This run uses the IHP SG13G2 PDK with a modified .lib file. The gates' delay, capacitance and power values were changed, so the results differ from those of the original IHP SG13G2. The other PDK files (.lef, .gds, wire RC) are unchanged.

[src/rtl/ttable_autosym_probe_if.sv]
// ttable_autosym_probe_if: handshake and probe bus between the autosymmetry probe and its driver.
interface ttable_autosym_probe_if #(parameter int N_IN = 8);
  logic            start;
  logic [N_IN-1:0] probe_x;
  logic            probe_y;
  logic            busy;
  logic            done;
  logic [N_IN:0]   sym_count;
  modport master (output start, probe_y, input probe_x, busy, done, sym_count);
  modport slave  (input start, probe_y, output probe_x, busy, done, sym_count);
endinterface

[src/rtl/ttable_autosym_probe.sv]
// ttable_autosym_probe: captures a truth table via probe_x/probe_y and counts |L_f|.
// Define AUTOSYM_EARLY_EXIT_EN to abandon an alpha on its first mismatch.
module ttable_autosym_probe #(parameter int N_IN = 8) (
  input logic clk,
  input logic rst_n,
  ttable_autosym_probe_if.slave bus
);
  localparam int DEPTH = 1 << N_IN;
`ifdef AUTOSYM_EARLY_EXIT_EN
  localparam bit EARLY = 1'b1;
`else
  localparam bit EARLY = 1'b0;
`endif
  typedef enum logic [1:0] {IDLE, CAPTURE, SCAN, DONE} state_t;
  state_t          r_state, w_next;
  logic [N_IN-1:0] r_probe_x, r_x, r_alpha;
  logic [N_IN:0]   r_count, r_sym;
  logic            r_busy, r_done, r_flag;
  logic [DEPTH-1:0] r_table;
  logic            w_mis, w_alpha_end, w_sym_ok;
  assign w_mis       = r_table[r_x] ^ r_table[r_x ^ r_alpha];
  assign w_alpha_end = (&r_x) | (EARLY & w_mis);
  assign w_sym_ok    = ~(r_flag | w_mis);
  assign bus.probe_x   = r_probe_x;
  assign bus.busy      = r_busy;
  assign bus.done      = r_done;
  assign bus.sym_count = r_sym;
  always_ff @(posedge clk or negedge rst_n)
    if (!rst_n) r_state <= IDLE;
    else        r_state <= w_next;
  always_comb begin
    w_next = r_state;
    case (r_state)
      IDLE:    w_next = bus.start ? CAPTURE : IDLE;
      CAPTURE: w_next = (&r_probe_x) ? SCAN : CAPTURE;
      SCAN:    w_next = (w_alpha_end && (&r_alpha)) ? DONE : SCAN;
      default: w_next = IDLE;
    endcase
  end
  // table contents are don't-care after reset, so no reset term here
  always_ff @(posedge clk)
    if (r_state == CAPTURE) r_table[r_probe_x] <= bus.probe_y;
  always_ff @(posedge clk or negedge rst_n) begin
    if (!rst_n) begin
      r_probe_x <= '0;
      r_x       <= '0;
      r_alpha   <= '0;
      r_flag    <= 1'b0;
      r_count   <= '0;
      r_sym     <= '0;
      r_busy    <= 1'b0;
      r_done    <= 1'b0;
    end else begin
      r_done <= 1'b0;
      case (r_state)
        IDLE: if (bus.start) begin
          r_busy    <= 1'b1;
          r_probe_x <= '0;
          r_count   <= (N_IN+1)'(1);
        end
        CAPTURE: begin
          r_probe_x <= r_probe_x + 1'b1;
          r_alpha   <= (N_IN)'(1);
          r_x       <= '0;
          r_flag    <= 1'b0;
        end
        SCAN: begin
          r_x     <= w_alpha_end ? '0 : r_x + 1'b1;
          r_flag  <= w_alpha_end ? 1'b0 : (r_flag | w_mis);
          r_alpha <= w_alpha_end ? r_alpha + 1'b1 : r_alpha;
          r_count <= (w_alpha_end && w_sym_ok) ? r_count + 1'b1 : r_count;
        end
        default: begin
          r_sym  <= r_count;
          r_done <= 1'b1;
          r_busy <= 1'b0;
        end
      endcase
    end
  end
endmodule

[src/flat_wrapper.sv]
// flat-port wrapper written by rule: the top's interface ports become plain ports
module ttable_autosym_probe_flat 
#(parameter int N_IN = 8)
  (clk, rst_n, bus_start, bus_probe_y, bus_probe_x, bus_busy, bus_done, bus_sym_count);
  ttable_autosym_probe_if #(.N_IN(N_IN)) bus_i ();
  input logic clk;
  input logic rst_n;
  input wire logic [$bits(bus_i.start)-1:0] bus_start;
  input wire logic [$bits(bus_i.probe_y)-1:0] bus_probe_y;
  output wire logic [$bits(bus_i.probe_x)-1:0] bus_probe_x;
  output wire logic [$bits(bus_i.busy)-1:0] bus_busy;
  output wire logic [$bits(bus_i.done)-1:0] bus_done;
  output wire logic [$bits(bus_i.sym_count)-1:0] bus_sym_count;
  assign bus_i.start = bus_start;
  assign bus_i.probe_y = bus_probe_y;
  assign bus_probe_x = bus_i.probe_x;
  assign bus_busy = bus_i.busy;
  assign bus_done = bus_i.done;
  assign bus_sym_count = bus_i.sym_count;
  ttable_autosym_probe #(.N_IN(N_IN)) u_core (.clk(clk), .rst_n(rst_n), .bus(bus_i));
endmodule
[config.mk]
export PLATFORM = ihp-sg13g2
export DESIGN_NAME = ttable_autosym_probe_flat
export DESIGN_NICKNAME = d
export VERILOG_FILES = /design/src/rtl/ttable_autosym_probe_if.sv /design/src/rtl/ttable_autosym_probe.sv /design/src/flat_wrapper.sv
export SDC_FILE = /design/constraint.sdc
export NUM_CORES = 1
export LEC_CHECK = 0
export BUFFER_PORTS_ARGS = -buffer_cell sg13g2_buf_4
export CAP_MARGIN = 25
export CORE_UTILIZATION = 66
export CTS_CLUSTER_DIAMETER = 100
export CTS_CLUSTER_SIZE = 8
export DETAILED_ROUTE_END_ITERATION = 8
export LIB_FILES = /design/modified/sg13g2_stdcell_typ_1p20V_25C.lib
export PLACE_DENSITY = 0.93
export SLEW_MARGIN = 25
export SYNTH_ARGS = -nofsm -noshare
export SYNTH_HDL_FRONTEND = slang
export SYNTH_SLANG_ARGS = --single-unit
[constraint.sdc]
create_clock -name clk -period 5.7 [get_ports clk]
set_clock_uncertainty 0.15 [all_clocks]
set_input_delay 0.285 -clock clk [delete_from_list [all_inputs] [get_ports clk]]
set_output_delay 0.285 -clock clk [all_outputs]
set_load 0.02 [all_outputs]
[ihp-sg13g2_excerpts/config.mk]
# Excerpt of ihp-sg13g2/config.mk
# The design's config.mk overrides what is set with ?=.
export DONT_USE_CELLS += \
sg13g2_lgcp_1 \
sg13g2_sighold \
sg13g2_slgcp_1 \
sg13g2_dfrbp_2
export IO_PLACER_V ?= Metal2
export IO_PLACER_H ?= Metal3
export CORE_MARGIN ?= 17.5
export PLACE_DENSITY ?= 0.65
export MIN_ROUTING_LAYER    ?= Metal2
export MAX_ROUTING_LAYER    ?= Metal5
[ihp-sg13g2_excerpts/tech.lef]
# Excerpt of ihp-sg13g2/lef/sg13g2_tech.lef
LAYER Metal1
  TYPE ROUTING ;
  DIRECTION HORIZONTAL ;
  PITCH 0.42 ;
  WIDTH 0.16 ;
END Metal1
LAYER Metal2
  TYPE ROUTING ;
  DIRECTION VERTICAL ;
  PITCH 0.48 ;
  WIDTH 0.20 ;
END Metal2
LAYER Metal3
  TYPE ROUTING ;
  DIRECTION HORIZONTAL ;
  PITCH 0.42 ;
  WIDTH 0.20 ;
END Metal3
LAYER Metal4
  TYPE ROUTING ;
  DIRECTION VERTICAL ;
  PITCH 0.48 ;
  WIDTH 0.20 ;
END Metal4
LAYER Metal5
  TYPE ROUTING ;
  DIRECTION HORIZONTAL ;
  PITCH 0.42 ;
  WIDTH 0.20 ;
END Metal5
# Excerpt of ihp-sg13g2/lef/sg13g2_stdcell.lef
SITE CoreSite
  CLASS CORE ;
  SIZE 0.48 BY 3.78 ;
END CoreSite
[ihp-sg13g2_excerpts/setRC.tcl]
# Excerpt of ihp-sg13g2/setRC.tcl
# kohm/um and pF/um, for estimates until the routed wires are extracted.
set_layer_rc -layer Metal2 -resistance 2.53519E-03 -capacitance 1.69121E-04
set_layer_rc -layer Metal3 -resistance 1.54329E-03 -capacitance 1.82832E-04
set_layer_rc -layer Metal4 -resistance 6.31424E-04 -capacitance 1.66454E-04
set_layer_rc -layer Metal5 -resistance 6.84051E-04 -capacitance 8.57431E-05
set_wire_rc -signal -resistance 2.07259E-03 -capacitance 1.73072E-04
set_wire_rc -clock -resistance 2.48603E-03 -capacitance 1.44812E-04
[ihp-sg13g2_excerpts/modified/cells.lib]
/* modified .lib: these are not the original PDK's values */
/* Excerpt of the modified library that the flow read. Cells: for some kinds of gate, the type with
   the most total area after synthesis (run 1). It also covers part of the worst setup path after
   layout (run 1). Delay tables are given for some arcs of that path, cut to the rows and columns
   near its slews and loads. Of an arc's conditions, only those that set its delay on the path are
   kept. The other tables are samples, cut to their first index points. Other cells, attributes and
   tables are omitted. */
/* /design/modified/sg13g2_stdcell_typ_1p20V_25C.lib (modified) */
library (sg13g2_stdcell_typ_1p20V_25C) {
  delay_model : table_lookup;
  capacitive_load_unit (1,pf);
  leakage_power_unit : "1pW";
  time_unit : "1ns";
  voltage_unit : "1V";
  nom_voltage : 1.2;
  power_lut_template (POWER_7x7ds1) {
    variable_1 : input_transition_time;
    variable_2 : total_output_net_capacitance;
  }
  lu_table_template (TIMING_DELAY_7x7ds1) {
    variable_1 : input_net_transition;
    variable_2 : total_output_net_capacitance;
  }
  power_lut_template (passive_POWER_7x1ds1) {
    variable_1 : input_transition_time;
  }
  cell (sg13g2_a221oi_1) {
    area : 14.5152;
    pin (Y) {
      direction : "output";
      function : "!((A1*A2)+(B1*B2)+C1)";
      timing () {
        related_pin : "C1";
        timing_sense : negative_unate;
        timing_type : combinational;
        when : "(!A1 * !A2 * B1 * !B2)";
        cell_rise (TIMING_DELAY_7x7ds1) {
          index_1 ("0.0966, 0.174, 0.3294");
          index_2 ("0.001, 0.0234, 0.039");
          values ( \
            "0.100834, 0.294003, 0.423174", \
            "0.1235, 0.330239, 0.459278", \
            "0.155034, 0.399734, 0.535019" \
          );
        }
      }
    }
    pin (A1) {
      direction : "input";
      capacitance : 0.00243257;
      rise_capacitance : 0.00241182;
      fall_capacitance : 0.00245332;
    }
    pin (A2) {
      direction : "input";
      capacitance : 0.00246203;
      rise_capacitance : 0.00250162;
      fall_capacitance : 0.00242244;
    }
    pin (B1) {
      direction : "input";
      capacitance : 0.00239811;
      rise_capacitance : 0.00239129;
      fall_capacitance : 0.00240494;
    }
    pin (B2) {
      direction : "input";
      capacitance : 0.00247688;
      rise_capacitance : 0.0025299;
      fall_capacitance : 0.00242387;
    }
    pin (C1) {
      direction : "input";
      capacitance : 0.00234184;
      rise_capacitance : 0.00240536;
      fall_capacitance : 0.00227831;
    }
  }
  cell (sg13g2_a22oi_1) {
    area : 10.8486;
    cell_leakage_power : 169.415;
    pin (Y) {
      direction : "output";
      function : "!((A1*A2)+(B1*B2))";
    }
    pin (A1) {
      direction : "input";
      capacitance : 0.00254496;
      rise_capacitance : 0.00252607;
      fall_capacitance : 0.00256385;
    }
    pin (A2) {
      direction : "input";
      capacitance : 0.00253847;
      rise_capacitance : 0.00258059;
      fall_capacitance : 0.00249635;
    }
    pin (B1) {
      direction : "input";
      capacitance : 0.00249105;
      rise_capacitance : 0.00260354;
      fall_capacitance : 0.00237857;
    }
    pin (B2) {
      direction : "input";
      capacitance : 0.00247262;
      rise_capacitance : 0.00252461;
      fall_capacitance : 0.00242064;
    }
  }
  cell (sg13g2_and2_1) {
    area : 9.072;
    cell_leakage_power : 244.946;
    pin (X) {
      direction : "output";
      function : "(A*B)";
      timing () {
        related_pin : "A";
        timing_sense : positive_unate;
        timing_type : combinational;
        cell_rise (TIMING_DELAY_7x7ds1) {
          index_1 ("0.0186, 0.0966");
          index_2 ("0.001, 0.0234");
          values ( \
            "0.0848608, 0.172905", \
            "0.126064, 0.215354" \
          );
        }
      }
    }
    pin (A) {
      direction : "input";
      capacitance : 0.00205947;
      rise_capacitance : 0.00206094;
      fall_capacitance : 0.002058;
    }
    pin (B) {
      direction : "input";
      capacitance : 0.00205426;
      rise_capacitance : 0.0020975;
      fall_capacitance : 0.00201102;
    }
  }
  cell (sg13g2_buf_1) {
    area : 7.2576;
    cell_leakage_power : 210.705;
    pin (X) {
      direction : "output";
      function : "A";
      timing () {
        related_pin : "A";
        timing_sense : positive_unate;
        timing_type : combinational;
        cell_rise (TIMING_DELAY_7x7ds1) {
          index_1 ("0.0966, 0.174, 0.3294");
          index_2 ("0.039, 0.0648, 0.108, 0.18");
          values ( \
            "0.223735, 0.30704, 0.446628, 0.678804", \
            "0.248638, 0.332084, 0.471484, 0.704012", \
            "0.285576, 0.368645, 0.507882, 0.740184" \
          );
        }
      }
    }
    pin (A) {
      direction : "input";
      capacitance : 0.00233129;
      rise_capacitance : 0.00236151;
      fall_capacitance : 0.00230107;
    }
  }
  cell (sg13g2_dfrbpq_1) {
    area : 48.9888;
    cell_leakage_power : 551.357;
    pin (Q) {
      direction : "output";
      function : "IQ";
      timing () {
        related_pin : "CLK";
        timing_sense : non_unate;
        timing_type : rising_edge;
        cell_rise (TIMING_DELAY_7x7ds1) {
          index_1 ("0.0186, 0.0966");
          index_2 ("0.039, 0.0648, 0.108");
          values ( \
            "0.341685, 0.434397, 0.588606", \
            "0.391043, 0.483293, 0.637604" \
          );
        }
      }
    }
    pin (CLK) {
      direction : "input";
      capacitance : 0.00304665;
      rise_capacitance : 0.00326629;
      fall_capacitance : 0.0027904;
      internal_power () {
        rise_power (passive_POWER_7x1ds1) {
          index_1 ("0.0186, 0.0966, 0.174");
          values ( \
            "0.0167911, 0.016204, 0.0162441" \
          );
        }
      }
    }
    pin (D) {
      direction : "input";
      capacitance : 0.00156158;
      rise_capacitance : 0.00155048;
      fall_capacitance : 0.00157269;
    }
    pin (RESET_B) {
      direction : "input";
      capacitance : 0.00559533;
      rise_capacitance : 0.00560625;
      fall_capacitance : 0.00558622;
    }
    ff (IQ,IQN) {
      clear : "RESET_B'";
      clocked_on : "CLK";
      next_state : "D";
    }
  }
  cell (sg13g2_inv_1) {
    area : 5.4432;
    cell_leakage_power : 76.2339;
    pin (Y) {
      direction : "output";
      function : "!(A)";
      timing () {
        related_pin : "A";
        timing_sense : negative_unate;
        timing_type : combinational;
        cell_rise (TIMING_DELAY_7x7ds1) {
          index_1 ("0.0186, 0.0966");
          index_2 ("0.001, 0.0234");
          values ( \
            "0.0232381, 0.0959335", \
            "0.0450117, 0.143938" \
          );
        }
      }
    }
    pin (A) {
      direction : "input";
      capacitance : 0.00324022;
      rise_capacitance : 0.0032987;
      fall_capacitance : 0.00318175;
    }
  }
  cell (sg13g2_mux2_1) {
    area : 18.144;
    cell_leakage_power : 285.753;
    pin (X) {
      direction : "output";
      function : "(!S*A0)+(S*A1)";
      internal_power () {
        related_pin : "S";
        rise_power (POWER_7x7ds1) {
          index_1 ("0.0186, 0.0966, 0.174");
          index_2 ("0.001, 0.0234");
          values ( \
            "0.0131613, 0.0137132", \
            "0.0130289, 0.0135528", \
            "0.0129836, 0.0134049" \
          );
        }
      }
    }
    pin (A0) {
      direction : "input";
      capacitance : 0.00258591;
      rise_capacitance : 0.0026254;
      fall_capacitance : 0.00254641;
    }
    pin (A1) {
      direction : "input";
      capacitance : 0.00268269;
      rise_capacitance : 0.00272202;
      fall_capacitance : 0.00264336;
    }
    pin (S) {
      direction : "input";
      capacitance : 0.00469679;
      rise_capacitance : 0.00473983;
      fall_capacitance : 0.00465375;
    }
  }
  cell (sg13g2_mux4_1) {
    area : 38.1024;
    pin (X) {
      direction : "output";
      function : "(A0*(!S0*!S1))+(A1*(S0*!S1))+(A2*(!S0*S1))+(A3*(S0*S1))";
      timing () {
        related_pin : "S0";
        timing_sense : negative_unate;
        timing_type : combinational;
        when : "(A2 * !A3 * S1)";
        cell_fall (TIMING_DELAY_7x7ds1) {
          index_1 ("0.174, 0.3294, 0.6408, 1.263");
          index_2 ("0.001, 0.0234");
          values ( \
            "0.337591, 0.44252", \
            "0.385902, 0.490584", \
            "0.45808, 0.563109", \
            "0.562884, 0.668612" \
          );
        }
      }
    }
    pin (A0) {
      direction : "input";
      capacitance : 0.00258763;
      rise_capacitance : 0.00262807;
      fall_capacitance : 0.0025472;
    }
    pin (A1) {
      direction : "input";
      capacitance : 0.00256656;
      rise_capacitance : 0.00260451;
      fall_capacitance : 0.00252861;
    }
    pin (A2) {
      direction : "input";
      capacitance : 0.00258638;
      rise_capacitance : 0.0026252;
      fall_capacitance : 0.00254755;
    }
    pin (A3) {
      direction : "input";
      capacitance : 0.00264381;
      rise_capacitance : 0.00268155;
      fall_capacitance : 0.00260606;
    }
    pin (S0) {
      direction : "input";
      capacitance : 0.00767137;
      rise_capacitance : 0.00914251;
      fall_capacitance : 0.00620022;
    }
    pin (S1) {
      direction : "input";
      capacitance : 0.00466679;
      rise_capacitance : 0.00471817;
      fall_capacitance : 0.0046154;
    }
  }
  cell (sg13g2_nand2_1) {
    area : 7.2576;
    cell_leakage_power : 95.0574;
    pin (Y) {
      direction : "output";
      function : "!(A*B)";
    }
    pin (A) {
      direction : "input";
      capacitance : 0.00317452;
      rise_capacitance : 0.0032204;
      fall_capacitance : 0.00312864;
    }
    pin (B) {
      direction : "input";
      capacitance : 0.00327593;
      rise_capacitance : 0.00340563;
      fall_capacitance : 0.00314622;
    }
  }
  cell (sg13g2_nand4_1) {
    area : 10.8864;
    pin (Y) {
      direction : "output";
      function : "!(A*B*C*D)";
      timing () {
        related_pin : "A";
        timing_sense : negative_unate;
        timing_type : combinational;
        cell_fall (TIMING_DELAY_7x7ds1) {
          index_1 ("0.0966, 0.174, 0.3294");
          index_2 ("0.001, 0.0234");
          values ( \
            "0.104938, 0.339571", \
            "0.128146, 0.381459", \
            "0.161362, 0.457158" \
          );
        }
      }
    }
    pin (A) {
      direction : "input";
      capacitance : 0.00315813;
      rise_capacitance : 0.00319272;
      fall_capacitance : 0.00312354;
    }
    pin (B) {
      direction : "input";
      capacitance : 0.00331137;
      rise_capacitance : 0.00341768;
      fall_capacitance : 0.00320506;
    }
    pin (C) {
      direction : "input";
      capacitance : 0.00333198;
      rise_capacitance : 0.00345226;
      fall_capacitance : 0.00321169;
    }
    pin (D) {
      direction : "input";
      capacitance : 0.00329927;
      rise_capacitance : 0.0034334;
      fall_capacitance : 0.00316516;
    }
  }
  cell (sg13g2_nor2_1) {
    area : 7.2576;
    cell_leakage_power : 127.702;
    pin (Y) {
      direction : "output";
      function : "!(A+B)";
      internal_power () {
        related_pin : "B";
        rise_power (POWER_7x7ds1) {
          index_1 ("0.0186, 0.0966, 0.174");
          index_2 ("0.001, 0.0234, 0.039");
          values ( \
            "0.00309172, 0.00367, 0.00367347", \
            "0.00297626, 0.00331942, 0.00336858", \
            "0.00318954, 0.0032888, 0.00331515" \
          );
        }
      }
    }
    pin (A) {
      direction : "input";
      capacitance : 0.00249336;
      rise_capacitance : 0.00246999;
      fall_capacitance : 0.00251673;
    }
    pin (B) {
      direction : "input";
      capacitance : 0.00239363;
      rise_capacitance : 0.00245407;
      fall_capacitance : 0.00233318;
    }
  }
  cell (sg13g2_nor2_2) {
    area : 10.8864;
    pin (Y) {
      direction : "output";
      function : "!(A+B)";
      timing () {
        related_pin : "B";
        timing_sense : negative_unate;
        timing_type : combinational;
        cell_rise (TIMING_DELAY_7x7ds1) {
          index_1 ("0.0966, 0.174");
          index_2 ("0.001, 0.0234, 0.039");
          values ( \
            "0.0680921, 0.175879, 0.237501", \
            "0.0820327, 0.213329, 0.280401" \
          );
        }
      }
    }
    pin (A) {
      direction : "input";
      capacitance : 0.00475872;
      rise_capacitance : 0.00472123;
      fall_capacitance : 0.00479621;
    }
    pin (B) {
      direction : "input";
      capacitance : 0.00459554;
      rise_capacitance : 0.00471592;
      fall_capacitance : 0.00447516;
    }
  }
  cell (sg13g2_o21ai_1) {
    area : 9.072;
    cell_leakage_power : 206.423;
    pin (Y) {
      direction : "output";
      function : "!((A1+A2)*B1)";
      timing () {
        related_pin : "A1";
        timing_sense : negative_unate;
        timing_type : combinational;
        cell_rise (TIMING_DELAY_7x7ds1) {
          index_1 ("0.0966, 0.174");
          index_2 ("0.001, 0.0234");
          values ( \
            "0.114418, 0.307238", \
            "0.136661, 0.340518" \
          );
        }
      }
    }
    pin (A1) {
      direction : "input";
      capacitance : 0.00394471;
      rise_capacitance : 0.00405309;
      fall_capacitance : 0.00383634;
    }
    pin (A2) {
      direction : "input";
      capacitance : 0.0039085;
      rise_capacitance : 0.00412722;
      fall_capacitance : 0.00368978;
    }
    pin (B1) {
      direction : "input";
      capacitance : 0.00375527;
      rise_capacitance : 0.00386056;
      fall_capacitance : 0.00364998;
    }
  }
  cell (sg13g2_or2_1) {
    area : 9.072;
    cell_leakage_power : 159.704;
    pin (X) {
      direction : "output";
      function : "(A+B)";
      timing () {
        related_pin : "A";
        timing_sense : positive_unate;
        timing_type : combinational;
        cell_rise (TIMING_DELAY_7x7ds1) {
          index_1 ("0.0186, 0.0966");
          index_2 ("0.001, 0.0234, 0.039");
          values ( \
            "0.064258, 0.139469, 0.188982", \
            "0.106625, 0.182432, 0.232006" \
          );
        }
      }
    }
    pin (A) {
      direction : "input";
      capacitance : 0.00246875;
      rise_capacitance : 0.0024593;
      fall_capacitance : 0.00247819;
    }
    pin (B) {
      direction : "input";
      capacitance : 0.00229712;
      rise_capacitance : 0.00234896;
      fall_capacitance : 0.00224527;
    }
  }
  cell (sg13g2_tiehi) {
    area : 7.2576;
    cell_leakage_power : 103.938;
    pin (L_HI) {
      direction : "output";
      function : "1";
    }
  }
  cell (sg13g2_xor2_1) {
    area : 14.5152;
    cell_leakage_power : 345.608;
    pin (X) {
      direction : "output";
      function : "(A^B)";
      timing () {
        related_pin : "A";
        timing_sense : non_unate;
        timing_type : combinational;
        cell_rise (TIMING_DELAY_7x7ds1) {
          index_1 ("0.0186, 0.0966, 0.174");
          index_2 ("0.001, 0.0234, 0.039");
          values ( \
            "0.0599007, 0.19448, 0.286654", \
            "0.0890864, 0.228242, 0.320716", \
            "0.106947, 0.256663, 0.34991" \
          );
        }
      }
    }
    pin (A) {
      direction : "input";
      capacitance : 0.00649216;
      rise_capacitance : 0.00656942;
      fall_capacitance : 0.00641487;
    }
    pin (B) {
      direction : "input";
      capacitance : 0.00580324;
      rise_capacitance : 0.00589495;
      fall_capacitance : 0.00571153;
    }
  }
}
The following results are with the modified .lib, not the original.
# The excerpt's cells in the synthesized netlist (run 1)
# lib_cell n area_um2
set synth_cell_usage {}
lappend synth_cell_usage {dfrbpq_1 303 14843.6}
lappend synth_cell_usage {mux2_1 299 5425.1}
lappend synth_cell_usage {mux4_1 123 4686.6}
lappend synth_cell_usage {nor2_1 228 1654.7}
lappend synth_cell_usage {nand2_1 148 1074.1}
lappend synth_cell_usage {buf_1 128 929.0}
lappend synth_cell_usage {a22oi_1 36 390.5}
lappend synth_cell_usage {o21ai_1 39 353.8}
lappend synth_cell_usage {nand4_1 19 206.8}
lappend synth_cell_usage {xor2_1 13 188.7}
lappend synth_cell_usage {and2_1 19 172.4}
lappend synth_cell_usage {a221oi_1 9 130.6}
lappend synth_cell_usage {inv_1 24 130.6}
lappend synth_cell_usage {nor2_2 7 76.2}
lappend synth_cell_usage {or2_1 6 54.4}
lappend synth_cell_usage {tiehi 1 7.3}
lappend synth_cell_usage {{other types (20)} 228 2988.3}
lappend synth_cell_usage {total 1630 33312.8}

# Slew, load and delay along the final worst setup path (run 1)
# Extracted parasitics: loads include the wires, and delays are computed at the effective capacitance, not at the whole load.
dict set report layout_path_start {
  path_kind {reg-to-reg}
  launch_clk_at_ns 0.3722
}
# lib_cell pins edge_in_out input_wire_delay_ns in_slew_ns fanout load_cap_pF arc_delay_ns out_arrival_ns
set layout_path_arcs {}
lappend layout_path_arcs {dfrbpq_1 {CLK to Q} {rise to rise} 0.0000 0.0307 7 0.0603 0.4252 0.7974}
lappend layout_path_arcs {buf_1 {A to X} {rise to rise} 0.0006 0.3203 8 0.0500 0.3183 1.1162}
lappend layout_path_arcs {buf_1 {A to X} {rise to rise} 0.0013 0.2425 6 0.0651 0.3480 1.4655}
lappend layout_path_arcs {buf_1 {A to X} {rise to rise} 0.0020 0.3125 8 0.0919 0.4503 1.9177}
lappend layout_path_arcs {mux4_1 {S0 to X} {rise to fall} 0.0033 0.4372 1 0.0116 0.4604 2.3814}
lappend layout_path_arcs {a22oi_1 {B2 to Y} {fall to rise} 0.0002 0.0927 1 0.0078 0.1333 2.5149}
lappend layout_path_arcs {a21oi_1 {A1 to Y} {rise to fall} 0.0001 0.1733 1 0.0085 0.1457 2.6607}
lappend layout_path_arcs {o21ai_1 {A1 to Y} {fall to rise} 0.0001 0.1219 1 0.0118 0.2159 2.8767}
lappend layout_path_arcs {nand4_1 {A to Y} {rise to fall} 0.0002 0.1811 1 0.0032 0.1542 3.0310}
lappend layout_path_arcs {a221oi_1 {C1 to Y} {fall to rise} 0.0000 0.1235 3 0.0207 0.2826 3.3137}
lappend layout_path_arcs {nand2_2 {B to Y} {rise to fall} 0.0004 0.3549 1 0.0078 0.1444 3.4585}
lappend layout_path_arcs {mux2_1 {A1 to X} {fall to fall} 0.0001 0.1074 7 0.0422 0.3280 3.7866}
lappend layout_path_arcs {buf_1 {A to X} {fall to fall} 0.0022 0.1874 8 0.0327 0.2166 4.0053}
lappend layout_path_arcs {nor2_2 {B to Y} {fall to rise} 0.0006 0.1253 2 0.0094 0.1170 4.1229}
lappend layout_path_arcs {mux2_1 {S to X} {rise to fall} 0.0001 0.0943 1 0.0026 0.2286 4.3516}
dict set report layout_capture {
  t_arrival_ns 4.3516
  t_required_ns 5.7720
  slack_ns 1.4204
}

The following results are with the modified .lib, not the original.
==> results of run 1 <==
how the worst max path moves through the flow:
stage                             start                 to  slack (ns)
final                     u_core.r_x[2]  u_core.r_count[1]        1.42
after detailed placement  u_core.r_x[2]  u_core.r_count[1]        1.56
after global placement    u_core.r_x[2]  u_core.r_count[1]        1.68
after floorplan           u_core.r_x[0]  u_core.r_count[3]        3.09
after global routing      u_core.r_x[2]  u_core.r_count[1]        1.26
after CTS                 u_core.r_x[2]  u_core.r_count[1]        1.55
cells in the final DEF, fill, tap and decap left out, types with 25 or more instances in the layout:
| cell | netlist | routed |
|---|---|---|
| dfrbpq_1 | 303 | 303 |
| mux2_1 | 299 | 299 |
| tiehi | 1 | 256 |
| nor2_1 | 228 | 228 |
| buf_1 | 128 | 160 |
| nand2_1 | 148 | 148 |
| mux4_1 | 123 | 123 |
| nand3_1 | 44 | 44 |
| buf_16 | 9 | 40 |
| o21ai_1 | 39 | 39 |
| a22oi_1 | 36 | 36 |
| inv_1 | 24 | 25 |
metrics by stage:
step | power (mW) | instances | utilization (%) | hold WS [ns]
finish | 7.07 | 1923 | 72.8 | 0.0732
global route | 7.14 | 1923 | 72.8 | 0.0391
CTS | 7.05 | 1923 | 72.8 | 0.0475
detailed placement | 4.56 | 1872 | 68.7 | 0.223
global placement | 4.55 | 1872 | 68.7 | 0.219
floorplan | 4.52 | 1885 | - | 0.208
cell type report:
cell class	instances	area [um2]	share of cell area, %
multi-input cells	1104	16000	44.0
clock inverters	1	5.44	0.0150
inverters	25	138	0.379
flip-flops and latches	303	14800	40.8
clock buffers	49	2030	5.57
repair buffers	185	1520	4.16
tie cells	256	1860	5.11
timing repair:
| item | in CTS | in global routing |
|---|---|---|
| setup buffers | 0 | 0 |
| hold buffers | 1 | 0 |
| endpoints found under the hold margin | 3 | 0 |
| resized for setup | 0 | 0 |
cell families (layout without fill, tap and decap cells):
family	after synthesis	in the layout	synth area share [%]
muxes	422	422	30.4
DFF	303	303	44.6
buffers and inverters	222	260	7.42
and+or+nand+nor	551	551	13.3
xor gates and xnor gates	23	23	1.00
other	1	256	0.0218
AOI/OAI and AO/OA	108	108	3.33
power breakdown:
group / internal, mW / switching, mW
clock: 1.88 / 0.667
combinational: 0.0654 / 0.0650
sequential: 4.37 / 0.0252
total: 6.31 / 0.758
Yosys cell counts (2+ instances only):
cell type / instances
and2_1: 19
nand4_1: 19
xnor2_1: 10
nand2_2: 3
inv_1: 24
or4_1: 2
mux2_1: 299
xor2_1: 13
nand2_1: 148
nand2b_1: 18
buf_4: 22
a21o_1: 5
and3_1: 2
buf_16: 9
mux4_1: 123
or3_1: 3
dfrbpq_1: 303
nor3_1: 22
or2_1: 6
nand3b_1: 4
nor2b_1: 23
buf_8: 23
nor2_2: 7
buf_2: 15
nor2_1: 228
nand3_1: 44
o21ai_1: 39
a221oi_1: 9
buf_1: 128
a21oi_1: 19
a22oi_1: 36
state kept, by name, indices dropped and copies added, names as in the netlist, 2 cells and up:
name and cells:
u_core.r_x 8, u_core.r_state 2, u_core.r_table 256, u_core.r_alpha 8
u_core.r_count 9, u_core.bus.probe_x 8, u_core.bus.sym_count 9
metal layers:
layer   up-vias  global-route usage [%]  routed length (um)
Metal1     6423                       -                   -
Metal2     6542                    35.2               34500
Metal3     1095                    21.2               31300
Metal4       60                    2.56                8880
Metal5        -                       0                 446
==> metrics.yaml, run 1 <==
status: "finished, final reports clean"
synth.top_cells.by_area: "dfrbpq_1 (45%), mux2_1 (16%), mux4_1 (14%)"
end_kind: "flop"
whs_path_depth: 2
dpl_cell_area_mm2: 0.0343
synth_top_area_share_pct: 44.6
cpPeakStageDelay_ns: 0.46
dp_hpwl_um: 54600
min_from: "bus_probe_y"
rr_startpoint: "u_core.r_x[2]"
startpoint_type: "flop"
dominantRegCellSynth: "dfrbpq_1"
min_path_type: "in -> reg"
finalWirelength_um: 75100
ios: 23
ys.warnings.count: 1
initial_core_util_pct: 66.6
setup_viol: 0
max_freq_mhz: 234
final.setup.tns_ns: 0
route.detailed.drc: 0
clk_pin_slew_ns: 0.03
die_y_um: 260
final_nets: 1926
path_cells: "buf_1, buf_1, buf_1, mux4_1, a22oi_1, a21oi_1, o21ai_1, nand4_1, a221oi_1, nand2_2, mux2_1, buf_1, nor2_2, mux2_1"
crit_buf_inv: 4
antenna_cells: 0
worst_slew_pin_slew_ns: 0.847
wire_per_inst_um: 39.1
worstHoldEndpoint: "u_core.r_table[148]"
syn_inst: 1630
clock_path_buffers: 3
portBuffers: 22
cts_tree: "done"
power_density_mw_per_mm2: 194
fin_ws_ns: 1.42
cts_made_buffers: 47
rsz0062_at_grt: "false"
layout.filler_cells: 1929
tapCellCount: 0
die_area_mm2: 0.0674
place_ws_ns: 1.56
syn_to_final_growth_pct: 9.19
cp.depth: 14
crit_arrival_ns: 4.35
coreArea_mm2: 0.0500
worst_ep_required_time_ns: 5.77
rows: 59
globalplace.congestion: 0.585
ant_nets: 0
crit_family: "buffers and inverters"
grt_pass1_vias: 13600
critPathKind: "reg -> reg"
drt-vias-per-instance: 7.34
r2r_slack_ns: 1.42
slew_violations: 0
grt_max_degree: 9
fin_crit_sh_pct: 75.1
cap_violations: 0
peakVddDrop_mv: 3.95
report.final.hold_viol_count: 0
clk_latency_ns: 0.39
drive_gt1_share_pct: 4.42
crit_fanout: 8
cp_common_cell: "buf_1"
syn_avg_cell_area_um2: 20.4
root_buffer: "buf_8"
cts_sinks: 303
grt_pass1_wl_um: 111000
first_iter_violations: 1509
power_leakage_nw: 1800
first_pass_iters: 5
ys_seq_area_share_pct: 44.6
drv_fanout: 0
timing.rr.end: "u_core.r_count[1]"
synth_largest_area_cell: "dfrbpq_1"
reg2reg_depth: 14
synthDistinctLibCells: 36
grt_usage_pct: 14.3
cts.htree.levels: 3
worst_path_max_delay_cell: "mux4_1"
vias: 14100
synth-seq-cells: 303
antenna_found_initial: 0
layout_min_cycle_time_ns: 4.28
overflow: 0
synth_area_mm2: 0.0333
fp.dieW_um: 260
slew_headroom_pct: 66.2
finalInstanceArea_mm2: 0.0364
Power figures use the tool's default switching activity.
==> run 2: changes to the inputs <==
- CORE_UTILIZATION: 66 -> 57
- PLACE_DENSITY: 0.93 -> 0.86
- clock period: 5.7 -> 3.45 ns (I/O delays scaled with it)
The following results are with the modified .lib, not the original.
==> metrics.yaml, run 2 (synthesis results as in run 1) <==
status: "finished, final reports clean"
dp_hpwl_um: 55200
layout.filler_cells: 2574
fin_crit_sh_pct: 97.2
setup_viol: 0
min_path_type: "in -> reg"
top_register: "u_core.r_table"
grt_pass1_wl_um: 107000
globalplace.congestion: 0.571
drt-vias-per-instance: 7.02
rows: 63
crit_arrival_ns: 3.40
crit_fanout: 8
clk_latency_ns: 0.38
worst_slew_pin_slew_ns: 0.678
rsz0062_at_grt: "false"
wire_per_inst_um: 36.7
seq_area_mm2: 0.0148
clock_path_buffers: 3
die_area_mm2: 0.0766
cts_made_buffers: 47
syn_to_final_growth_pct: 10.6
power_leakage_nw: 2560
cts_sinks: 303
fp.dieW_um: 277
grt_pass1_vias: 13700
end_kind: "flop"
drv_fanout: 0
layout_min_cycle_time_ns: 3.35
cap_violations: 0
max_freq_mhz: 298
overflow: 0
power_density_mw_per_mm2: 316
first_iter_violations: 1329
layout_common_cells: "dfrbpq_1 (302), mux2_1 (299), tiehi (256), nor2_1 (228), buf_1 (174)"
finalWirelength_um: 72300
hold_ws_ns: 0.0737
clk_pin_slew_ns: 0.03
ios: 23
cts.htree.levels: 3
initial_core_util_pct: 57.9
antenna_cells: 0
drive_gt1_share_pct: 6.09
worst_ep_required_time_ns: 3.50
grt_max_degree: 9
final.setup.tns_ns: 0
tapCellCount: 0
final_nets: 1974
coreArea_mm2: 0.0575
startpoint_type: "flop"
first_pass_iters: 5
slew_headroom_pct: 73.0
report.final.hold_viol_count: 0
final_common_cell: "dfrbpq_1"
multi_input_area_mm2: 0.0160
peakVddDrop_mv: 2.84
antenna_found_initial: 0
largest_register_ffs: 256
portBuffers: 22
slew_violations: 0
grt_usage_pct: 12.1
die_y_um: 277
critPathKind: "reg -> reg"
route.detailed.drc: 0
cts_tree: "done"
ant_nets: 0
vias: 13800
root_buffer: "buf_8"
## run 2: power by group
part           internal [mW]  total, mW  switching (mW)
sequential              7.22       7.26          0.0416
clock                   3.10       4.18            1.08
combinational          0.110      0.213           0.103
## run 2: repair_timing
| action | 4_1_cts | 5_1_grt |
|---|---|---|
| resized for setup | 1 | 5 |
| endpoints found under the hold margin | 4 | 0 |
| hold buffers | 1 | 0 |
| setup buffers | 0 | 6 |
| pin swaps | 0 | 4 |
| setup endpoints to repair | 4 | 8 |
## run 2: critical path, cell delays in order, from the launching register on
cell and delay, ns:
dfrbpq_1 0.35, xor2_1 0.24, buf_2 0.24, buf_2 0.22, mux2_1 0.26, nand4_1 0.09
nand3_1 0.16, o21ai_1 0.31, a221oi_1 0.16, a22oi_1 0.12, buf_2 0.15, mux2_1 0.33
buf_1 0.17, or3_1 0.19, o21ai_1 0.05
## run 2: path summary, 6_finish.rpt
| path | startpoint | end | slack, ns | depth (start not counted) |
|---|---|---|---|---|
| max reg2reg | u_core.r_alpha[0] | u_core.r_count[3] | 0.1 | 14 |
| min | bus_probe_y | u_core.r_table[42] | 0.07 | 3 |
| max in group asynchronous | rst_n | u_core.r_x[2] | 2.01 | 4 |
| min reg2reg | u_core.bus.sym_count[3] | u_core.bus.sym_count[3] | 0.23 | 2 |
| min in group asynchronous | rst_n | u_core.bus.sym_count[7] | 0.35 | 2 |
| max | u_core.r_alpha[0] | u_core.r_count[3] | 0.1 | 14 |
## run 2: final cells by class
class,count,area share (%)
Inverter,25,0.374
Tie cell,256,5.04
Clock buffer,49,5.50
Multi-Input combinational cell,1104,43.4
Sequential cell,303,40.3
Clock inverter,1,0.0148
Timing Repair Buffer,233,5.39
## run 2: routing by layer
metal	track usage [%]	wire length (um)	vias up	share of wire (%)
Metal1	-	-	6538	-
Metal2	29.6	34500	6414	48
Metal3	18.6	31000	853	43
Metal4	1.39	6510	22	9.0
Metal5	0.140	308	-	0.43
## run 2: through the flow
| step | setup slack [ns] | utilization [%] | power (mW) | instance area, um2 | cells |
|---|---|---|---|---|---|
| after detailed placement | 0.0144 | 60.4 | 7.53 | 34700 | 1914 |
| after global placement | 0.0401 | 60.4 | 7.52 | 34700 | 1914 |
| after global routing | 0.00216 | 64.1 | 11.8 | 36900 | 1971 |
| final | 0.0963 | 64.1 | 11.7 | 36900 | 1971 |
| after floorplan | 0.841 | - | 7.47 | 35200 | 1885 |
| after CTS | 0.0334 | 64.0 | 11.6 | 36800 | 1965 |
==> run 3: changes to the inputs <==
--- a/config.mk
+++ b/config.mk
@@ -6,4 +6,5 @@
 export NUM_CORES = 1
 export LEC_CHECK = 0
+export ABC_AREA = 1
 export BUFFER_PORTS_ARGS = -buffer_cell sg13g2_buf_4
 export CAP_MARGIN = 25
@@ -13,5 +14,6 @@
 export DETAILED_ROUTE_END_ITERATION = 8
 export LIB_FILES = /design/modified/sg13g2_stdcell_typ_1p20V_25C.lib
-export PLACE_DENSITY = 0.86
+export PLACE_DENSITY = 0.85
+export SETUP_SLACK_MARGIN = 0.5
 export SLEW_MARGIN = 25
 export SYNTH_ARGS = -nofsm -noshare
==> constraint.sdc (replaced) <==
create_clock -name clk -period 3.45 [get_ports clk]
set_clock_uncertainty 0.15 [all_clocks]
set_input_delay 0 -clock clk [delete_from_list [all_inputs] [get_ports clk]]
set_output_delay 0 -clock clk [all_outputs]
set_load 0.02 [all_outputs]
The following results are with the modified .lib, not the original.
==> metrics.yaml, run 3 <==
seq_area_mm2: 0.0149
startpoint: "u_core.r_x[0]"
total_power_mw: 11.2
top_register: "u_core.r_table"
synth.top_cells.by_area: "dfrbpq_1 (43%), a21oi_1 (15%), nor2_1 (11%)"
syn_inst: 2612
antenna_cells: 0
cts_made_buffers: 47
clock_path_buffers: 3
critPathKind: "reg -> reg"
synth_largest_area_cell: "dfrbpq_1"
end_kind: "flop"
clk_latency_ns: 0.38
max_freq_mhz: 327
synthMuxAreaShare_pct: 0.469
grt_pass1_vias: 18400
vias: 20000
antenna_found_initial: 0
synth_xor_area_share_pct: 0.459
rsz0062_at_grt: "true"
drt-vias-per-instance: 6.55
synth_area_mm2: 0.0348
report.final.hold_viol_count: 0
crit_arrival_ns: 3.12
rows: 65
fin_crit_sh_pct: 88.5
peakVddDrop_mv: 13.7
cts_sinks: 303
cap_violations: 0
largest_register_ffs: 256
layout_min_cycle_time_ns: 3.05
wire_per_inst_um: 28.1
syn_avg_cell_area_um2: 13.3
synth_top_area_share_pct: 42.6
ys.warnings.count: 1
dominantRegCellSynth: "dfrbpq_1"
layout_common_cells: "a21oi_1 (561), nor2_1 (516), nand2_1 (299), dfrbpq_1 (297), tiehi (256)"
first_pass_iters: 5
grt_max_degree: 9
dpl_cell_area_mm2: 0.0366
die_y_um: 282
overflow: 0
worst_slew_pin_slew_ns: 0.588
finalInstanceArea_mm2: 0.0396
synth-seq-cells: 303
final_common_cell: "a21oi_1"
worst_path_max_delay_cell: "dfrbpq_2"
startpoint_type: "flop"
globalplace.congestion: 0.557
synth-simple-area-share_pct: 22.2
status: "finished, final reports clean"
path_cells: "inv_4, buf_2, buf_4, buf_2, a21oi_1, o21ai_1, a21oi_1, nor2_1, a21oi_1, nand2b_1, nand3_1, nand2_1, a21oi_1, nor2_2, nand3_1, a21oi_2, a21oi_2, buf_8, nor3_2, nor2_2"
synthDistinctLibCells: 34
final.setup.tns_ns: 0
worst_ep_required_time_ns: 3.52
crit_fanout: 8
first_iter_violations: 1750
grt_usage_pct: 13.6
yosysMostFrequentCell: "a21oi_1"
synth_comb_area_leader: "compound AO/OA/AOI/OAI gates"
power_leakage_nw: 2600
slew_headroom_pct: 76.6
endpoint: "u_core.r_count[2]"
ant_nets: 0
synth_compound_area_share_pct: 22.8
fp.dieW_um: 282
clk_pin_slew_ns: 0.03
min_path_type: "in -> reg"
multi_input_area_mm2: 0.0161
coreArea_mm2: 0.0606
dp_hpwl_um: 65600
grt_pass1_wl_um: 129000
cts.htree.levels: 3
tapCellCount: 0
synthTopCellsByCount: "a21oi_1 (577), nor2_1 (518), nand2_1 (311), dfrbpq_1 (303), inv_1 (240)"
power_density_mw_per_mm2: 282
cpPeakStageDelay_ns: 0.30
setup_viol: 0
cts_tree: "done"
route.detailed.drc: 0
layout.filler_cells: 2984
initial_core_util_pct: 57.4
ios: 23
ys_seq_area_share_pct: 42.6
reg2reg_depth: 20
slew_violations: 0
root_buffer: "buf_8"
drv_fanout: 0
portBuffers: 22
syn_to_final_growth_pct: 13.9
drive_gt1_share_pct: 9.34
final_nets: 3056
cp_common_cell: "a21oi_1"
timing.rr.end: "u_core.r_count[2]"
rr_startpoint: "u_core.r_x[0]"
r2r_slack_ns: 0.40
die_area_mm2: 0.0796
finalWirelength_um: 85800
[run 3: logic make-up after synthesis]
kind of cell / Yosys count
compound gates: 847
xor+xnor: 11
buf+inv: 439
flops: 303
mux: 9
other cells: 1
simple gates: 1002
[run 3: critical path: cells and delay by family, from the launching register on]
family                 cells  cell delay (ns)
DFF                        1             0.30
buffers and inverters      5             0.72
AOI/OAI and AO/OA          7             0.68
and+or+nand+nor            8             1.01
[run 3: report_power, final]
part	internal, mW	total, mW	switching [mW]
Sequential	6.77	6.79	0.0175
Combinational	0.0519	0.165	0.113
Clock	3.10	4.20	1.10
Total	9.92	11.2	1.23
[run 3: area by class of cell]
cell class,instances,area share [%]
clock buffer,49,5.11
tie,256,4.69
multi-input combinational,1869,40.6
timing repair buffer,328,8.57
sequential,303,37.5
inverter,247,3.49
clock inverter,1,0.0137
[run 3: repair_timing]
item / CTS / global route
gates cloned: 0 / 0
hold endpoints to repair: 22 / 0
gates resized for setup: 131 / 24
setup endpoints to repair: 10 / 9
hold buffers: 2 / 0
pin swaps: 26 / 19
setup buffers: 18 / 3
[run 3: layer usage]
layer   GRT usage, %  part of all wire [%]  vias up  routed length [um]
Metal3          21.4                    43     1451               36800
Metal2          32.6                    44     9049               38000
Metal4          1.69                    12      114                9980
Metal1             -                     -     9397                   -
Metal5         0.112                   1.1        -                 978
[run 3: how the worst min path moves through the flow]
stage                                 end      start  cells after the start  slack (ns)
floorplan                 u_core.bus.busy      rst_n                      0       -0.02
global placement        u_core.r_count[8]      rst_n                      1        0.11
global route        u_core.bus.probe_x[0]  bus_start                      4        0.08
CTS                 u_core.bus.probe_x[0]  bus_start                      4        0.03
detailed placement      u_core.r_count[8]      rst_n                      1        0.11
finish              u_core.bus.probe_x[0]  bus_start                      4        0.07
[run 3: through the flow]
stage | hold slack, ns | setup WS (ns) | util [%] | instances
global placement | 0.108 | 0.133 | 60.4 | 2980
floorplan | -0.0249 | 1.05 | - | 2867
global route | 0.0750 | 0.234 | 65.4 | 3053
detailed placement | 0.110 | 0.00183 | 60.4 | 2980
CTS | 0.0337 | 0.501 | 65.1 | 3050
finish | 0.0693 | 0.395 | 65.4 | 3053
